==> src/rtl/posit_shift_sched_if.sv <==
// Request/result bundle for posit_shift_sched: two valid/ready requesters and one result port.
// Grant counters exist only when POSIT_SHIFT_GRANT_CNT_EN is defined.
interface posit_shift_sched_if #(
  parameter int DW    = 32,
  parameter int CNT_W = 16
);
  typedef logic [CNT_W-1:0] gcnt_t;

  logic          a_valid;
  logic          a_ready;
  logic [DW-1:0] a_data;
  logic [1:0]    a_mode;
  logic [19:0]   a_cnt;
  logic          b_valid;
  logic          b_ready;
  logic [DW-1:0] b_data;
  logic [1:0]    b_mode;
  logic [19:0]   b_cnt;
  logic          out_valid;
  logic          out_ready;
  logic [DW-1:0] out_data;
  logic          out_src;
  logic [1:0]    out_mode;
  logic          out_err;
`ifdef POSIT_SHIFT_GRANT_CNT_EN
  gcnt_t         a_gcnt;
  gcnt_t         b_gcnt;

  modport slave (
    input  a_valid, a_data, a_mode, a_cnt, b_valid, b_data, b_mode, b_cnt, out_ready,
    output a_ready, b_ready, out_valid, out_data, out_src, out_mode, out_err, a_gcnt, b_gcnt
  );
  modport master (
    output a_valid, a_data, a_mode, a_cnt, b_valid, b_data, b_mode, b_cnt, out_ready,
    input  a_ready, b_ready, out_valid, out_data, out_src, out_mode, out_err, a_gcnt, b_gcnt
  );
`else
  modport slave (
    input  a_valid, a_data, a_mode, a_cnt, b_valid, b_data, b_mode, b_cnt, out_ready,
    output a_ready, b_ready, out_valid, out_data, out_src, out_mode, out_err
  );
  modport master (
    output a_valid, a_data, a_mode, a_cnt, b_valid, b_data, b_mode, b_cnt, out_ready,
    input  a_ready, b_ready, out_valid, out_data, out_src, out_mode, out_err
  );
`endif
endinterface

==> src/rtl/posit_shift_sched.sv <==
// Round-robin scheduler sharing one packed-lane posit left shifter between operand paths A and B.
// Optional per-requester grant counters are enabled by defining POSIT_SHIFT_GRANT_CNT_EN.
module posit_shift_sched #(
  parameter int DW    = 32,
  parameter int CNT_W = 16
) (
  input logic                clk,
  input logic                rst,
  posit_shift_sched_if.slave bus
);
  if (DW != 32 || CNT_W < 1) begin : g_param_check
    $error("posit_shift_sched: DW must be 32 and CNT_W must be positive");
  end

  logic          s1_valid_q, s1_valid_d;
  logic [DW-1:0] s1_data_q, s1_data_d;
  logic [1:0]    s1_mode_q, s1_mode_d;
  logic [19:0]   s1_cnt_q, s1_cnt_d;
  logic          s1_src_q, s1_src_d;
  logic          out_valid_q, out_valid_d;
  logic [DW-1:0] out_data_q, out_data_d;
  logic          out_src_q, out_src_d;
  logic [1:0]    out_mode_q, out_mode_d;
  logic          out_err_q, out_err_d;
  logic          pri_q, pri_d;

  logic          s2_load, s1_open, grant_a, grant_b, accept_a, accept_b;
  logic [DW-1:0] shift_res;
  logic          shift_err;

  // Applied shift is count+1 so the regime terminator bit is dropped too.
  always_comb begin
    shift_res = '0;
    case (s1_mode_q)
      2'b00: begin
        for (int i = 0; i < 4; i++) begin
          shift_res[8*i +: 8] = s1_data_q[8*i +: 8] << ({2'b00, s1_cnt_q[5*i +: 4]} + 6'd1);
        end
      end
      2'b01: begin
        shift_res[15:0]  = s1_data_q[15:0]  << ({1'b0, s1_cnt_q[4:0]} + 6'd1);
        shift_res[31:16] = s1_data_q[31:16] << ({1'b0, s1_cnt_q[9:5]} + 6'd1);
      end
      default: shift_res = s1_data_q << ({1'b0, s1_cnt_q[4:0]} + 6'd1);
    endcase
    shift_err = (s1_mode_q == 2'b11) ||
                ((s1_mode_q == 2'b00) &&
                 (s1_cnt_q[4] || s1_cnt_q[9] || s1_cnt_q[14] || s1_cnt_q[19]));
  end

  always_comb begin
    s2_load  = s1_valid_q && (!out_valid_q || bus.out_ready);
    s1_open  = !rst && (!s1_valid_q || s2_load);
    grant_b  = bus.b_valid && (!bus.a_valid || pri_q);
    grant_a  = bus.a_valid && !grant_b;
    accept_a = grant_a && s1_open;
    accept_b = grant_b && s1_open;

    s1_valid_d = s1_valid_q;
    s1_data_d  = s1_data_q;
    s1_mode_d  = s1_mode_q;
    s1_cnt_d   = s1_cnt_q;
    s1_src_d   = s1_src_q;
    if (accept_a || accept_b) begin
      s1_valid_d = 1'b1;
      s1_data_d  = accept_b ? bus.b_data : bus.a_data;
      s1_mode_d  = accept_b ? bus.b_mode : bus.a_mode;
      s1_cnt_d   = accept_b ? bus.b_cnt  : bus.a_cnt;
      s1_src_d   = accept_b;
    end else if (s2_load) begin
      s1_valid_d = 1'b0;
    end

    out_valid_d = out_valid_q && !bus.out_ready;
    out_data_d  = out_data_q;
    out_src_d   = out_src_q;
    out_mode_d  = out_mode_q;
    out_err_d   = out_err_q;
    if (s2_load) begin
      out_valid_d = 1'b1;
      out_data_d  = shift_res;
      out_src_d   = s1_src_q;
      out_mode_d  = s1_mode_q;
      out_err_d   = shift_err;
    end

    pri_d = accept_a || (pri_q && !accept_b);
  end

  always_ff @(posedge clk) begin
    if (rst) begin
      s1_valid_q  <= 1'b0;
      s1_data_q   <= '0;
      s1_mode_q   <= '0;
      s1_cnt_q    <= '0;
      s1_src_q    <= 1'b0;
      out_valid_q <= 1'b0;
      out_data_q  <= '0;
      out_src_q   <= 1'b0;
      out_mode_q  <= '0;
      out_err_q   <= 1'b0;
      pri_q       <= 1'b0;
    end else begin
      s1_valid_q  <= s1_valid_d;
      s1_data_q   <= s1_data_d;
      s1_mode_q   <= s1_mode_d;
      s1_cnt_q    <= s1_cnt_d;
      s1_src_q    <= s1_src_d;
      out_valid_q <= out_valid_d;
      out_data_q  <= out_data_d;
      out_src_q   <= out_src_d;
      out_mode_q  <= out_mode_d;
      out_err_q   <= out_err_d;
      pri_q       <= pri_d;
    end
  end

  assign bus.a_ready   = accept_a;
  assign bus.b_ready   = accept_b;
  assign bus.out_valid = out_valid_q;
  assign bus.out_data  = out_data_q;
  assign bus.out_src   = out_src_q;
  assign bus.out_mode  = out_mode_q;
  assign bus.out_err   = out_err_q;

`ifdef POSIT_SHIFT_GRANT_CNT_EN
  logic [CNT_W-1:0] a_gcnt_q, a_gcnt_d, b_gcnt_q, b_gcnt_d;

  always_comb begin
    a_gcnt_d = a_gcnt_q;
    b_gcnt_d = b_gcnt_q;
    if (accept_a && (a_gcnt_q != '1)) a_gcnt_d = a_gcnt_q + 1'b1;
    if (accept_b && (b_gcnt_q != '1)) b_gcnt_d = b_gcnt_q + 1'b1;
  end

  always_ff @(posedge clk) begin
    if (rst) begin
      a_gcnt_q <= '0;
      b_gcnt_q <= '0;
    end else begin
      a_gcnt_q <= a_gcnt_d;
      b_gcnt_q <= b_gcnt_d;
    end
  end

  assign bus.a_gcnt = a_gcnt_q;
  assign bus.b_gcnt = b_gcnt_q;
`endif
endmodule

==> src/flat_wrapper.sv <==
// flat-port wrapper written by rule: the top's interface ports become plain ports
module posit_shift_sched_flat 
#(
  parameter int DW    = 32,
  parameter int CNT_W = 16
)
  (clk, rst, bus_a_valid, bus_a_data, bus_a_mode, bus_a_cnt, bus_b_valid, bus_b_data, bus_b_mode, bus_b_cnt, bus_out_ready, bus_a_ready, bus_b_ready, bus_out_valid, bus_out_data, bus_out_src, bus_out_mode, bus_out_err);
  posit_shift_sched_if #(.DW(DW), .CNT_W(CNT_W)) bus_i ();
  input logic clk;
  input logic rst;
  input wire logic [$bits(bus_i.a_valid)-1:0] bus_a_valid;
  input wire logic [$bits(bus_i.a_data)-1:0] bus_a_data;
  input wire logic [$bits(bus_i.a_mode)-1:0] bus_a_mode;
  input wire logic [$bits(bus_i.a_cnt)-1:0] bus_a_cnt;
  input wire logic [$bits(bus_i.b_valid)-1:0] bus_b_valid;
  input wire logic [$bits(bus_i.b_data)-1:0] bus_b_data;
  input wire logic [$bits(bus_i.b_mode)-1:0] bus_b_mode;
  input wire logic [$bits(bus_i.b_cnt)-1:0] bus_b_cnt;
  input wire logic [$bits(bus_i.out_ready)-1:0] bus_out_ready;
  output wire logic [$bits(bus_i.a_ready)-1:0] bus_a_ready;
  output wire logic [$bits(bus_i.b_ready)-1:0] bus_b_ready;
  output wire logic [$bits(bus_i.out_valid)-1:0] bus_out_valid;
  output wire logic [$bits(bus_i.out_data)-1:0] bus_out_data;
  output wire logic [$bits(bus_i.out_src)-1:0] bus_out_src;
  output wire logic [$bits(bus_i.out_mode)-1:0] bus_out_mode;
  output wire logic [$bits(bus_i.out_err)-1:0] bus_out_err;
  assign bus_i.a_valid = bus_a_valid;
  assign bus_i.a_data = bus_a_data;
  assign bus_i.a_mode = bus_a_mode;
  assign bus_i.a_cnt = bus_a_cnt;
  assign bus_i.b_valid = bus_b_valid;
  assign bus_i.b_data = bus_b_data;
  assign bus_i.b_mode = bus_b_mode;
  assign bus_i.b_cnt = bus_b_cnt;
  assign bus_i.out_ready = bus_out_ready;
  assign bus_a_ready = bus_i.a_ready;
  assign bus_b_ready = bus_i.b_ready;
  assign bus_out_valid = bus_i.out_valid;
  assign bus_out_data = bus_i.out_data;
  assign bus_out_src = bus_i.out_src;
  assign bus_out_mode = bus_i.out_mode;
  assign bus_out_err = bus_i.out_err;
  posit_shift_sched #(.DW(DW), .CNT_W(CNT_W)) u_core (.clk(clk), .rst(rst), .bus(bus_i));
endmodule
==> config.mk <==
export PLATFORM = asap7
export DESIGN_NAME = posit_shift_sched_flat
export DESIGN_NICKNAME = d
export VERILOG_FILES = /design/src/rtl/posit_shift_sched_if.sv /design/src/rtl/posit_shift_sched.sv /design/src/flat_wrapper.sv
export SDC_FILE = /design/constraint.sdc
export NUM_CORES = 1
export LEC_CHECK = 0
export ABC_CLOCK_PERIOD_IN_PS = 482
export BUFFER_PORTS_ARGS = -buffer_cell BUFx2_ASAP7_75t_R
export CAP_MARGIN = 20
export CORE_UTILIZATION = 53
export CORNER = WC
export CTS_CLUSTER_SIZE = 20
export DETAILED_ROUTE_END_ITERATION = 10
export PLACE_DENSITY_LB_ADDON = 0.25
export SYNTH_ARGS = -nofsm -noshare
export SYNTH_HDL_FRONTEND = slang
export SYNTH_SLANG_ARGS = --single-unit
==> constraint.sdc <==
# times in ps, capacitances in fF
create_clock -name clk -period 482 [get_ports clk]
set_input_delay 48.2 -clock clk [delete_from_list [all_inputs] [get_ports clk]]
set_output_delay 48.2 -clock clk [all_outputs]
set_load 10 [all_outputs]
==> Word-level counts from Yosys, hierarchy flattened <==
Cells that the tools add are included.
{ "classes": {"add_sub_neg": 6, "eq_ne": 2, "shift": 7, "mux": 7, "n_reduce_logical": 27} }
{ "ops": {"columns": ["op", "n"], "rows": [
  ["$pmux W32 S2", 1],
  ["$mux W32", 1],
  ["$shl A16 B6 Y16", 2],
  ["$shl A32 B6 Y32", 1],
  ["$shl A8 B6 Y8", 4],
  ["$add A4 B1 Y5 const B", 4],
  ["$mux W20", 1],
  ["$add A5 B1 Y6 const B", 2],
  ["$logic_and A1 B1 Y1", 9],
  ["$logic_or A1 B1 Y1", 9],
  ["$logic_not A1 Y1", 7],
  ["$mux W1", 3],
  ["$eq A2 B1 Y1 const B", 1],
  ["$eq A2 B2 Y1 const B", 1],
  ["$logic_not A2 Y1", 1],
  ["$mux W2", 1],
  ["$reduce_bool A2 Y1", 1]
]} }
{ "word_totals": {"register_bits": 94, "inputBits": 113, "out_inout_bits": 39} }

==> Depth between registers and ports, before layout <==
Gate-level depths: netlist of the first run.
{ "depth": {"word_depth": 9, "ltp_mapped": 10} }

==> Worst setup path before layout of the first run <==
No wires, ideal clock.
{ "synth_path": {"path_type": "register to register", "start": "register u_core.s1_cnt_q[1]", "end": "register u_core.out_data_q[31] (netlist: u_core.bus.out_data[31])", "setup_ps": 28.2, "arrival_time_ps": 488.0, "t_required_ps": 453.8, "slack_ps": -34.2, "stages_incl_launch_ff": 10, "synth_period_minus_slack_ps": 516.2, "cell_sequence": "DFFHQNx1 -> BUFx3 -> BUFx2 -> OR2x2 -> OA211x2 -> OR3x1 -> OA211x2 -> OR3x1 -> NAND3x1 -> OA21x2"} }
{ "synth_between": {"elab_chain_len": 3} }
{ "synth_rtl": {"columns": ["item", "line", "text"], "rows": [
  ["start: declaration", "posit_shift_sched.sv:18", "logic [19:0] s1_cnt_q, s1_cnt_d;"],
  ["start signal: assignment", "posit_shift_sched.sv:107", "s1_cnt_q <= s1_cnt_d;"],
  ["$add A5 B1 Y6", "posit_shift_sched.sv:44", "default: shift_res = s1_data_q << ({1'b0, s1_cnt_q[4:0]} + 6'd1);"],
  ["$shl A32 B6 Y32", "posit_shift_sched.sv:44", null],
  ["$pmux W32 S2", "posit_shift_sched.sv:34", "case (s1_mode_q)"],
  ["end signal: assignment", "posit_shift_sched.sv:110", "out_data_q <= out_data_d;"],
  ["end: declaration", "posit_shift_sched.sv:21", "logic [DW-1:0] out_data_q, out_data_d;"]
]} }
Every way passes these cells.
A chain may end at the register's enable or synchronous reset.

==> Final worst setup path of the first run <==
{ "layout_path": {"start": "register u_core.s1_cnt_q[1]", "end": "register u_core.out_data_q[24] (netlist: u_core.bus.out_data[24])"} }
Same word-level chain as after synthesis.

==> results of run 1 <==
cells in the mapped netlist (2+ instances only):
master	count
OA211x2_ASAP7_75t_R	148
AO21x1_ASAP7_75t_R	127
BUFx2_ASAP7_75t_R	100
DFFHQNx1_ASAP7_75t_R	93
NAND2x1_ASAP7_75t_R	92
AND2x2_ASAP7_75t_R	84
OR3x1_ASAP7_75t_R	81
INVx1_ASAP7_75t_R	79
OA21x2_ASAP7_75t_R	73
OR2x2_ASAP7_75t_R	53
NOR2x1_ASAP7_75t_R	34
AND3x1_ASAP7_75t_R	26
AO221x1_ASAP7_75t_R	12
BUFx3_ASAP7_75t_R	12
OAI21x1_ASAP7_75t_R	12
OR4x1_ASAP7_75t_R	11
OA22x2_ASAP7_75t_R	10
AOI211x1_ASAP7_75t_R	9
AOI21x1_ASAP7_75t_R	9
OAI22x1_ASAP7_75t_R	9
AO32x1_ASAP7_75t_R	8
OA222x2_ASAP7_75t_R	8
AND4x1_ASAP7_75t_R	6
AOI221x1_ASAP7_75t_R	6
XNOR2x2_ASAP7_75t_R	6
BUFx6f_ASAP7_75t_R	5
AO22x1_ASAP7_75t_R	3
OR5x1_ASAP7_75t_R	3
AND2x4_ASAP7_75t_R	2
NAND3x1_ASAP7_75t_R	2
OA31x2_ASAP7_75t_R	2
XOR2x2_ASAP7_75t_R	2
where the power goes:
part           internal [mW]  leakage (nW)  switching, mW  total [mW]
Sequential             0.199           255         0.0139       0.213
Clock                 0.0342          25.2         0.0678       0.102
Combinational          0.185          1790          0.168       0.355
critical path, cell delays in order, from the launching register on:
cell                  delay, ps
DFFHQNx2_ASAP7_75t_R        108
BUFx6f_ASAP7_75t_R           43
BUFx6f_ASAP7_75t_R           33
OR2x2_ASAP7_75t_R            36
OA211x2_ASAP7_75t_R          56
OR3x1_ASAP7_75t_R            45
OA211x2_ASAP7_75t_R          55
OR3x1_ASAP7_75t_R            45
OA211x2_ASAP7_75t_R          54
AOI221x1_ASAP7_75t_R         22
repair_timing:
item / CTS / global route
cloned: 7 / 1
hold buffers: 40 / 13
pin swaps: 37 / 31
endpoints found under the hold margin: 40 / 13
setup buffers: 22 / 12
gates resized for setup: 62 / 21
endpoints found under the setup margin: 33 / 33
cells by family (layout without fill, tap and decap cells):
| kind of cell | Yosys count | in the layout |
|---|---|---|
| XOR/XNOR | 8 | 10 |
| buffers and inverters | 196 | 498 |
| AO/OA/AOI/OAI | 438 | 438 |
| other | 1 | 1 |
| AND/OR/NAND/NOR | 396 | 396 |
| flip-flops | 93 | 93 |
path summary, 6_finish.rpt:
| path | startpoint | to | slack (ps) | cells past startpoint |
|---|---|---|---|---|
| max reg2reg | u_core.s1_cnt_q[1] | u_core.bus.out_data[24] | -46 | 9 |
| max | u_core.s1_cnt_q[1] | u_core.bus.out_data[24] | -46 | 9 |
| min reg2reg | u_core.bus.out_err | u_core.bus.out_err | 86 | 1 |
| min | bus_b_data[29] | u_core.s1_data_q[29] | 4 | 3 |
state kept, by name, indices dropped and copies added, names as in the netlist:
| register | count |
|---|---|
| u_core.s1_cnt_q | 20 |
| u_core.bus.out_data | 31 |
| u_core.bus.out_mode | 2 |
| u_core.s1_src_q | 1 |
| u_core.s1_data_q | 32 |
| u_core.s1_mode_q | 2 |
| u_core.pri_q | 1 |
| u_core.bus.out_src | 1 |
| u_core.bus.out_err | 1 |
| u_core.s1_valid_q | 1 |
| u_core.bus.out_valid | 1 |
placed cells by master (no fill, tap or decap), drive strengths merged, types with 12 or more instances in the layout:
| cell | n |
|---|---|
| OR3 | 81 |
| DFFHQN | 93 |
| OA21 | 73 |
| BUF | 413 |
| AND3 | 26 |
| AO221 | 12 |
| INV | 83 |
| AND2 | 86 |
| AO21 | 127 |
| NAND2 | 92 |
| OR2 | 53 |
| OA211 | 148 |
| OAI21 | 12 |
| NOR2 | 34 |
stage by stage:
stage | power [mW] | hold WS, ps | area [um^2] | worst slack, ps | util [%]
after floorplan | 0.4810 | 70.26 | 125.9 | -27.90 | -
after global placement | 0.5438 | 85.85 | 143.9 | -39.27 | 62.05
after detailed placement | 0.5454 | 84.72 | 143.9 | -42.93 | 62.05
after CTS | 0.6588 | 0.03376 | 153.1 | -37.58 | 66.01
after global routing | 0.6885 | 0.07411 | 156.0 | -53.43 | 67.27
final | 0.6704 | 3.893 | 156.0 | -45.75 | 67.27
cell type report:
class	instances	share of cell area, %
inverter	79	2.430
tap	112	2.094
clock inverter	6	0.5048
sequential	93	17.41
multi-input combinational	844	55.41
clock buffer	10	0.6356
tie	1	0.02804
timing repair buffer	403	21.49
metal layers:
metal	vias to the layer above	wire length, um
M7	-	0
M6	0	2
M5	5	111
M4	125	558
M3	1157	1658
M2	6291	1246
M1	4654	-
==> summary.md, run 1 <==
The worst path uses 109.5% of the clock period. The tools report the setup slack of the critical path after layout as -45.75 ps. Global routing finished with a remaining overflow of 0.

By area, the combinational part of the netlist is dominated by compound AO/OA/AOI/OAI gates. The root cell of the clock tree is BUFx4_ASAP7_75t_R. After detailed routing, the average wire length per cell comes to 2.311 um. After detailed placement, the design holds a cell count of 1437.

Of the total synthesized cell area, the portion taken by full adders, half adders and majority gates is 0%. In this run the vertical extent of the chip is 17.39 um. Global routing consumed, on the M4 layer, 4.385% of the routing resources.

The tools report the number of fill cells as 1305. The run gives 599 ps as the data arrival at the endpoint of the critical path. The via count of the first global-routing pass was 10660; the M3 capacity usage during global routing was 26.70%. Counting every instance in the synthesized netlist gives 1132. The logs give 0 for the max-capacitance violation count and 0.6811 for the final weighted congestion in routability-driven placement. Dividing the synthesized area by the synthesized cell count gives 0.1108 um^2. For this run, the total global-route usage over all layers was measured as 13.89%. For the total via count in the routed design, the log shows 12230.

The power density over the cells was 4298 mW/mm^2. The tightest min-delay check is of the primary input to register type. 0 antenna diodes ended up in the layout. Counting distinct cell types in the post-synthesis netlist gives 37. TritonCTS built the clock tree. The run gives 152 as the I/O pin count.

The fraction of the mapped netlist area in compound gates works out to 39.18%. For this block, the initial DRC count from the detailed router was 367. In this run, synthesis produced a sequential element count of 93. The post-route minimum period is 527.8 ps, and the final count of hold timing violations is 0. The run gives 1 as the number of warnings issued by yosys. The run finished, with violations left.

Setup violations remaining at the end of the flow were counted as 30. For the half-perimeter wire length after placement, the log shows 2764 um. The share of synthesized registers carrying an async set or reset was 0%; the clock sink total was 93.

The H-tree was split into 3 levels. The die covers 302.3 um^2. The biggest area contributor in the post-synthesis netlist is DFFHQNx1_ASAP7_75t_R.

The tightest slew margin relative to the limit came out at 44.76%. The initial core utilization was 54.11%. The total area inside the core boundary comes to 231.9 um^2. After Yosys synthesis, and, or, nand and nor cells account for 28.17% of the synthesized area.

Most used flip-flop cell after synthesis: DFFHQNx1_ASAP7_75t_R. The critical path startpoint category is a register. The multi-input combinational cell area is 86.43 um^2. The run gives 1548 as the number of cells in the finished layout apart from fillers. The final reports fail on setup timing. In this run the worst path has a maximum fanout of 6. The floorplan has 56 rows. The maximum number of pins on one net before global-route repair came out at 55. Across the routed clock network, the largest skew measured is 8.239 ps.

Deepest clock path buffer count: 2. The first-pass detailed-route iteration total was 4; the sequential area share after synthesis was 21.61%. The top cell type's share of synthesized area is 21.61%, and the global routing M2 resource utilization is 33.70%. The tools report the number of pins with negative max-slew slack in the final report as 0. From synthesis to final layout, the design area changed by 24.31%.

The tools report the post-detailed-routing wire length as 3577 um. For this design the static power due to leakage is 2067 nW. The run gives 1245 as the synthesized netlist net count. After global routing, the most crowded layer is M2.

Yosys attributes the largest share of cell area to DFFHQNx1_ASAP7_75t_R (22%), OA211x2_ASAP7_75t_R (14%), AO21x1_ASAP7_75t_R (8.9%). Setup repair after global routing could not meet its margin everywhere. The first global-routing pass estimated 5440 um of wire. The number of clock buffers added by TritonCTS is 9. For the summed instance area of the synthesized netlist, the log shows 125.5 um^2. After the last flow step, the layout net total stands at 1544. For the largest voltage drop on the vdd net, the log shows 1.762 mV.

At the pin with the least slew margin, the transition time is 176.8 ps. The count of nets left with antenna violations once routing finished came out at 0. The count of buffers from port buffering works out to 150. The critical path is of the register to register type.

The logs give -904.2 ps for the setup total negative slack and 27.15 um^2 for the register area. Derived from the worst setup path, the maximum achievable clock frequency is 1895 MHz. Share of layout cells above drive strength 1: 57.03%.

The tools report the type of element capturing the critical path as a register. At the worst endpoint, the required time is 553 ps. Summing the areas of all xor and xnor instances in the mapped netlist gives 1.023% of the synthesized area. The later pin in the worst-skew pair is clocked with a latency of 100 ps. The clock transition at the registers of the reported paths was 44 ps. Dividing the detail-routed via count by the number of cells gives 7.902.

The post-route DRC violation count is 0, and the die span in x is 17.39 um.
(Power assumes the default switching activity.)
==> run 2: changes to the inputs <==
- REMOVE_ABC_BUFFERS: not set -> 1
==> run 2 against run 1 <==
Compared with the run above:
- the run still ends with setup timing unresolved
- worst setup slack improved by 5.1 ps
- wire length decreased by 1.2%
- power decreased by 1.1%
- first-iteration DRC count decreased by 3.8%
- sequential cell count unchanged
- core utilization decreased by 1.5 points
- design area decreased by 2.2%
- critical endpoint is now u_core.bus.out_data[29]
==> summary.md, run 2 (same netlist as run 1, synthesis figures left out) <==
The first-iteration detailed-routing DRC count is 353 (was 367), and the vertical die dimension is 17.39 um (unchanged). Path category of the worst min-delay check: primary input to register (unchanged). The most common cell after layout, fill and taps aside is BUFx2_ASAP7_75t_R (unchanged). The via count of the first global-routing pass was 10850 (was 10660). The setup total negative slack is -702.6 ps (was -904.2 ps), and the worst slack on hold paths is 8.817 ps (was 3.893 ps).

The tightest slew margin relative to the limit was 39.95% (was 44.76%). The post-layout utilization of the core came out at 65.80% (was 67.27%). Post-route M2 wirelength: 1276 um (was 1246 um). The share of power burned in combinational logic came out at 51.3% (was 53.0%). The tools report the post-detailed-routing wire length as 3535 um (was 3577 um). The maximum number of pins on one net before global-route repair was 57 (was 55); the max-capacitance violation count was 0 (unchanged). The run gives 1526 (was 1544) as the net count of the finished layout. The flop-to-flop setup slack was -41 ps (was -46 ps).

Setup slack of the critical path after layout: -40.67 ps (was -45.75 ps). The measured slew at the worst slew-check pin is 192.2 ps (was 176.8 ps), and the half-perimeter wire length after placement is 2760 um (was 2764 um). Most used cells in the layout excluding fill and tap cells: BUFx2_ASAP7_75t_R (341), OA211x2_ASAP7_75t_R (148), AO21x1_ASAP7_75t_R (127) (was BUFx2_ASAP7_75t_R (314), OA211x2_ASAP7_75t_R (148), AO21x1_ASAP7_75t_R (126)). The worst-skew pair later-pin latency came out at 101 ps (was 100 ps). The logs give 0 (unchanged) for the number of antenna cells inserted and 7.938 ps (was 8.239 ps) for the post-route clock skew.

The clock network fraction of design power is 16.4% (was 15.2%), and the number of instances on the worst hold path is 4 (was 3). The share of layout cells above drive strength 1 is 56.49% (was 57.03%), and the M4 layer wire length in the routed design is 464 um (was 558 um). The via density per instance came out at 7.780 (was 7.902).

The total power came out at 0.6631 mW (was 0.6704 mW). The initial core utilization is 54.11% (unchanged), and the number of pins with negative max-slew slack in the final report is 0 (unchanged). The setup violation total in the final timing report is 30 (unchanged). The flow ran to the end, but the final reports show violations. The number of cells traversed by the worst register-to-register path is 9 (unchanged), and the post-route minimum period is 522.7 ps (was 527.8 ps). The number of buffers created by CTS is 9 (unchanged), and the synthesis-to-finish area growth is 21.60% (was 24.31%). The remaining antenna violation count was 0 (unchanged); the total track usage was 13.71% (was 13.89%). The deepest clock path buffer count was 2 (unchanged). The logs give 558 ps (was 553 ps) for the required time of the worst setup path and 1913 MHz (was 1895 MHz) for the achievable frequency. The flip-flop count of the largest register after layout is 32 (unchanged). The tools report the routed wire length on M3 as 1661 um (was 1658 um).

The static leakage power was 1958 nW (was 2067 nW). The tools report the clock sink total as 93 (unchanged). The power density over the cells was 4346 mW/mm^2 (was 4298 mW/mm^2).

The root cell of the clock tree was BUFx4_ASAP7_75t_R (unchanged). The post-detailed-route wirelength per cell was 2.310 um (was 2.311 um). The share of the cycle needed by the critical path after routing was 108.4% (was 109.5%). The die span in x was 17.39 um (unchanged). The critical path startpoint category is a register (unchanged). Setup repair after global routing could not meet its margin everywhere. The post-route DRC violation count is 0 (unchanged), and the final count of hold timing violations is 0 (unchanged).

The run gives 599 ps (about the same) as the data arrival at the endpoint of the critical path. CP Cell Sequence: BUFx6f -> BUFx12f -> OR2x2 -> OA211x2 -> OR3x1 -> AND2x2 -> OR3x1 -> OA211x2 -> AOI221x1 (was BUFx6f -> BUFx6f -> OR2x2 -> OA211x2 -> OR3x1 -> OA211x2 -> OR3x1 -> OA211x2 -> AOI221x1). The largest fanout of any net on the critical path was 10 (was 6). The total via count in the routed design came out at 11900 (was 12230). The class of the most critical setup path is register to register (unchanged). The run gives 0 (unchanged) as the total global routing overflow.

The count of buffers from port buffering came out at 150 (unchanged). The number of buffers and inverters on the critical path was 2 (unchanged); the final weighted congestion in routability-driven placement was 0.6504 (was 0.6811). The proportion of total power due to net switching is 37.71% (was 37.21%). The global-route wire length before repair is 5382 um (was 5440 um).

I/O pin count: 152 (unchanged). Register bank with the most flops: u_core.s1_data_q (unchanged). For the largest voltage drop on the vdd net, the log shows 2.120 mV (was 1.762 mV).

The CTS H-tree depth was 3 (unchanged); the first-pass detailed-route iteration total was 4 (unchanged). The category of cells accounting for the largest share of critical-path delay is simple AND/OR/NAND/NOR gates (was compound AO/OA/AOI/OAI gates). The critical path depth came out at 9 (unchanged).

The run gives 231.9 um^2 (unchanged) as the area of the core region. The placement row count was 56 (unchanged); the sequential power share was 32.4% (was 31.8%). Type of element capturing the critical path: a register (unchanged).

Violated checks: setup timing (unchanged). The maximum single-stage delay on the critical path came out at 116 ps (was 108 ps). The clock transition at the registers of the reported paths was 48 ps (was 44 ps); the internal power was 0.4110 mW (was 0.4189 mW). The cell with the biggest individual delay on the critical path is DFFHQNx2_ASAP7_75t_R (unchanged). The die area was 302.3 um^2 (unchanged).

The logs give -26.97 ps (was -42.93 ps) for the setup slack at placement and 0.2501 mW (was 0.2495 mW) for the net load switching power. TritonCTS built the clock tree.
==> run 2: stage by stage <==
stage / instance area [um^2] / cells
global placement: 144.1 / 1439
finish: 152.6 / 1530
CTS: 151.3 / 1517
global route: 152.6 / 1530
detailed placement: 144.1 / 1439
floorplan: 116.4 / 1015
==> run 2: per-layer routing <==
layer	track usage (%)	share of wire, %
M2	32.14	36
M3	27.02	47
M5	4.040	3.8
M7	0	0
M6	0	0
M4	3.581	13
==> run 2: cell type report <==
| cell class | count | area [um^2] |
|---|---|---|
| multi-input cells | 842 | 85.85 |
| fillers | 1366 | 79.30 |
| repair buffers | 387 | 30.38 |
| flip-flops and latches | 93 | 27.15 |
| inverters | 79 | 3.616 |
| well taps | 112 | 3.266 |
| clock inverters | 6 | 1.283 |
| clock buffers | 10 | 0.9914 |
| tie cells | 1 | 0.04374 |
==> run 2: power by group through the flow <==
stage	logic, mW	clock network [mW]	registers, mW
global route	0.351	0.115	0.216
finish	0.340	0.108	0.215
floorplan	0.237	0	0.231
CTS	0.333	0.109	0.214
detailed placement	0.324	0	0.222
global placement	0.322	0	0.222
==> run 2: tightest hold or removal path, stage by stage <==
cell                 delay, ps
BUFx2_ASAP7_75t_R           19
BUFx2_ASAP7_75t_R           25
OR2x2_ASAP7_75t_R           30
AOI21x1_ASAP7_75t_R         13
==> run 2: final timing paths <==
path                           start                      end
setup / recovery  u_core.s1_cnt_q[1]  u_core.bus.out_data[29]
hold / removal         bus_out_ready     u_core.bus.out_valid
setup reg to reg  u_core.s1_cnt_q[1]  u_core.bus.out_data[29]
hold reg to reg   u_core.bus.out_err       u_core.bus.out_err
==> run 2: what timing repair did <==
action / CTS / global route
setup buffers: 8 / 8
gates cloned: 1 / 1
setup endpoints to repair: 28 / 33
resized for setup: 12 / 9
hold buffers: 53 / 4
endpoints found under the hold margin: 52 / 4
pin swaps: 10 / 2
==> run 3: changes to the inputs <==
- CORE_UTILIZATION: 53 -> 40
- RECOVER_POWER: not set -> 100
==> run 3 against run 2 <==
Compared with the run above:
- the flow still finishes with violations (setup timing)
- register-to-register slack got worse by 5 ps
- power is 1.8% higher
- critical path depth rose by 2
- maximum frequency down 0.93%
- wire length rose by 8.6%
- critical path type unchanged
==> summary.md, run 3 (same netlist as run 1, synthesis figures left out) <==
Violated checks: setup timing (unchanged). The number of buffers created by CTS came out at 9 (unchanged). In this design, the critical path's most frequently occurring cell is BUFx6f_ASAP7_75t_R. The worst slack on hold paths was 6.485 ps (was 8.817 ps). The number of pins with negative max-slew slack in the final report was 0 (unchanged). The tools report the max-capacitance violation count as 0 (unchanged). TritonCTS built the clock tree. Class of the most critical setup path: register to register (unchanged).

Via density per instance: 7.611 (was 7.780). The post-detailed-route wirelength per cell was 2.427 um (was 2.310 um); the cell area after placement was 145.4 um^2 (was 144.1 um^2). The logs give 40.49% (was 39.95%) for the tightest slew margin relative to the limit and 11.19% (was 13.71%) for the total track usage.

The logs give 3840 um (was 3535 um) for the post-detailed-routing wire length and 0 (unchanged) for the number of antenna cells inserted. The post-route minimum period is 527.6 ps (was 522.7 ps). Setup repair after global routing could not meet its margin everywhere.

The critical path startpoint category is a register (unchanged). Type of element capturing the critical path: a register (unchanged). The total power was 0.6749 mW (was 0.6631 mW); the first-iteration detailed-routing DRC count was 348 (was 353).

Cell area after layout: 157.3 um^2 (was 152.6 um^2). The final weighted congestion in routability-driven placement is 0.6043 (was 0.6504), and the maximum number of pins on one net before global-route repair is 56 (was 57). The tools report the global-route wire length before repair as 5509 um (was 5382 um). The most common cell after layout, fill and taps aside is BUFx2_ASAP7_75t_R (unchanged). Share of the cycle needed by the critical path after routing: 109.5% (was 108.4%).

The area of the core region was 309.9 um^2 (was 231.9 um^2); the vertical die dimension was 19.71 um (was 17.39 um). The placement row count is 65 (was 56). The path category of the worst min-delay check was primary input to register (unchanged). The deepest clock path buffer count came out at 2 (unchanged).

The logs give 1896 MHz (was 1913 MHz) for the achievable frequency and 1502 um (was 1276 um) for the post-route M2 wirelength. Flip-flop count of the largest register after layout: 32 (unchanged). Root cell of the clock tree: BUFx4_ASAP7_75t_R (unchanged). The tools report the I/O pin count as 152 (unchanged). The post-route DRC violation count came out at 0 (unchanged). The cell count after placement is 1465 (was 1439).

The run gives 0 (unchanged) as the final count of hold timing violations. The required time of the worst setup path is 562 ps (was 558 ps). For the initial core utilization, the log shows 40.49% (was 54.11%). CP Cell Sequence: BUFx6f -> BUFx6f -> BUFx6f -> OR2x2 -> OA211x2 -> AO21x1 -> BUFx3 -> OA21x2 -> OA21x2 -> NAND2x1 -> OA211x2 (was BUFx6f -> BUFx12f -> OR2x2 -> OA211x2 -> OR3x1 -> AND2x2 -> OR3x1 -> OA211x2 -> AOI221x1).

The clock transition at the registers of the reported paths was 49 ps (was 48 ps). The number of fill cells was 1811 (was 1366). Most used cells in the layout excluding fill and tap cells: BUFx2_ASAP7_75t_R (354), OA211x2_ASAP7_75t_R (148), AO21x1_ASAP7_75t_R (126) (was BUFx2_ASAP7_75t_R (341), OA211x2_ASAP7_75t_R (148), AO21x1_ASAP7_75t_R (127)). The run gives 1582 (was 1530) as the number of cells in the finished layout apart from fillers. The M4 layer wire length in the routed design was 422 um (was 464 um); the post-route clock skew was 8.333 ps (was 7.938 ps). The logs give 0 (unchanged) for the remaining antenna violation count and 1800 um (was 1661 um) for the routed wire length on M3. The worst-skew pair later-pin latency is 104 ps (was 101 ps).

The number of buffers and inverters on the critical path was 4 (was 2); the maximum single-stage delay on the critical path was 104 ps (was 116 ps). Static leakage power: 2058 nW (was 1958 nW). The run gives 4 (unchanged) as the first-pass detailed-route iteration total.

Category of cells accounting for the largest share of critical-path delay: compound AO/OA/AOI/OAI gates (was simple AND/OR/NAND/NOR gates). For the total global routing overflow, the log shows 0 (unchanged). The run finished, with violations left.

Cell with the biggest individual delay on the critical path: DFFHQNx2_ASAP7_75t_R (unchanged). The largest voltage drop on the vdd net was 1.408 mV (was 2.120 mV); the clock sink total was 93 (unchanged). The tools report the die area as 388.5 um^2 (was 302.3 um^2).

The run gives 3 (unchanged) as the CTS H-tree depth. The register bank with the most flops is u_core.s1_data_q (unchanged). Measured slew at the worst slew-check pin: 190.4 ps (was 192.2 ps). The share of layout cells above drive strength 1 is 57.37% (was 56.49%). The largest fanout of any net on the critical path came out at 7 (was 10).

The setup violation total in the final timing report came out at 64 (was 30). The synthesis-to-finish area growth is 25.35% (was 21.60%), and the data arrival at the endpoint of the critical path is 608 ps (was 599 ps). The die span in x is 19.71 um (was 17.39 um), and the setup slack of the critical path after layout is -45.56 ps (was -40.67 ps). The half-perimeter wire length after placement was 2901 um (was 2760 um). The net count of the finished layout was 1560 (was 1526); the power density over the cells was 4291 mW/mm^2 (was 4346 mW/mm^2).

The multi-input combinational cell area was 86.59 um^2 (was 85.85 um^2); the register area was 27.15 um^2 (unchanged). The count of buffers from port buffering is 150 (unchanged). The total via count in the routed design is 12040 (was 11900), and the via count of the first global-routing pass is 10580 (was 10850).
## run 3: cell count changes in the layout (fill, tap and decap cells not counted), sizes merged
| cell | previous run | this run |
|---|---|---|
| BUF | 397 | 427 |
| XNOR2 | 6 | 10 |
## run 3: layout make-up
type	instances	area share, %
Clock buffer	10	0.6303
Clock inverter	6	0.8157
Inverter	79	2.299
Multi-Input combinational cell	846	55.05
Sequential cell	93	17.26
Tap cell	130	2.410
Tie cell	1	0.02781
Timing Repair Buffer	417	21.51
## run 3: what timing repair did
action	4_1_cts	5_1_grt
setup buffers	8	22
pin swaps	3	38
endpoints found under the hold margin	59	1
endpoints found under the setup margin	33	62
resized for setup	22	41
gates cloned	2	13
hold buffers	55	1
## run 3: metrics by stage
stage	TNS [ps]	setup WS, ps	util [%]
finish	-1112	-45.56	50.76
global route	-2231	-51.90	50.76
CTS	-703.2	-39.75	49.51
detailed placement	-560.5	-37.83	46.91
global placement	-481.7	-34.94	46.91
floorplan	-35840	-455.0	-
## run 3: power by group
part	total [mW]	switching (mW)	leakage, nW	internal, mW
sequential	0.214	0.0142	255	0.199
clock	0.108	0.0724	26.9	0.0355
combinational	0.353	0.168	1780	0.184
total	0.675	0.254	2060	0.419
## run 3: per-layer routing
metal / GRT usage [%] / vias up / part of all wire, %
M4: 3.023 / 110 / 11
M3: 21.98 / 843 / 47
M5: 2.674 / 0 / 3.0
M1: - / 4684 / -
M2: 26.62 / 6403 / 39
M6: 0 / 0 / 0
M7: 0 / - / 0
## run 3: path summary, 6_finish.rpt
kind	endpoint	startpoint	cells past startpoint	slack, ps
hold / removal	u_core.bus.out_data[12]	rst	3	6
hold reg to reg	u_core.bus.out_err	u_core.bus.out_err	1	90
setup / recovery	u_core.bus.out_data[23]	u_core.s1_cnt_q[1]	11	-46
setup reg to reg	u_core.bus.out_data[23]	u_core.s1_cnt_q[1]	11	-46
## run 3: worst min-delay path, stage by stage
cell and delay (ps):
BUFx2_ASAP7_75t_R 19, BUFx2_ASAP7_75t_R 46, AOI21x1_ASAP7_75t_R 20
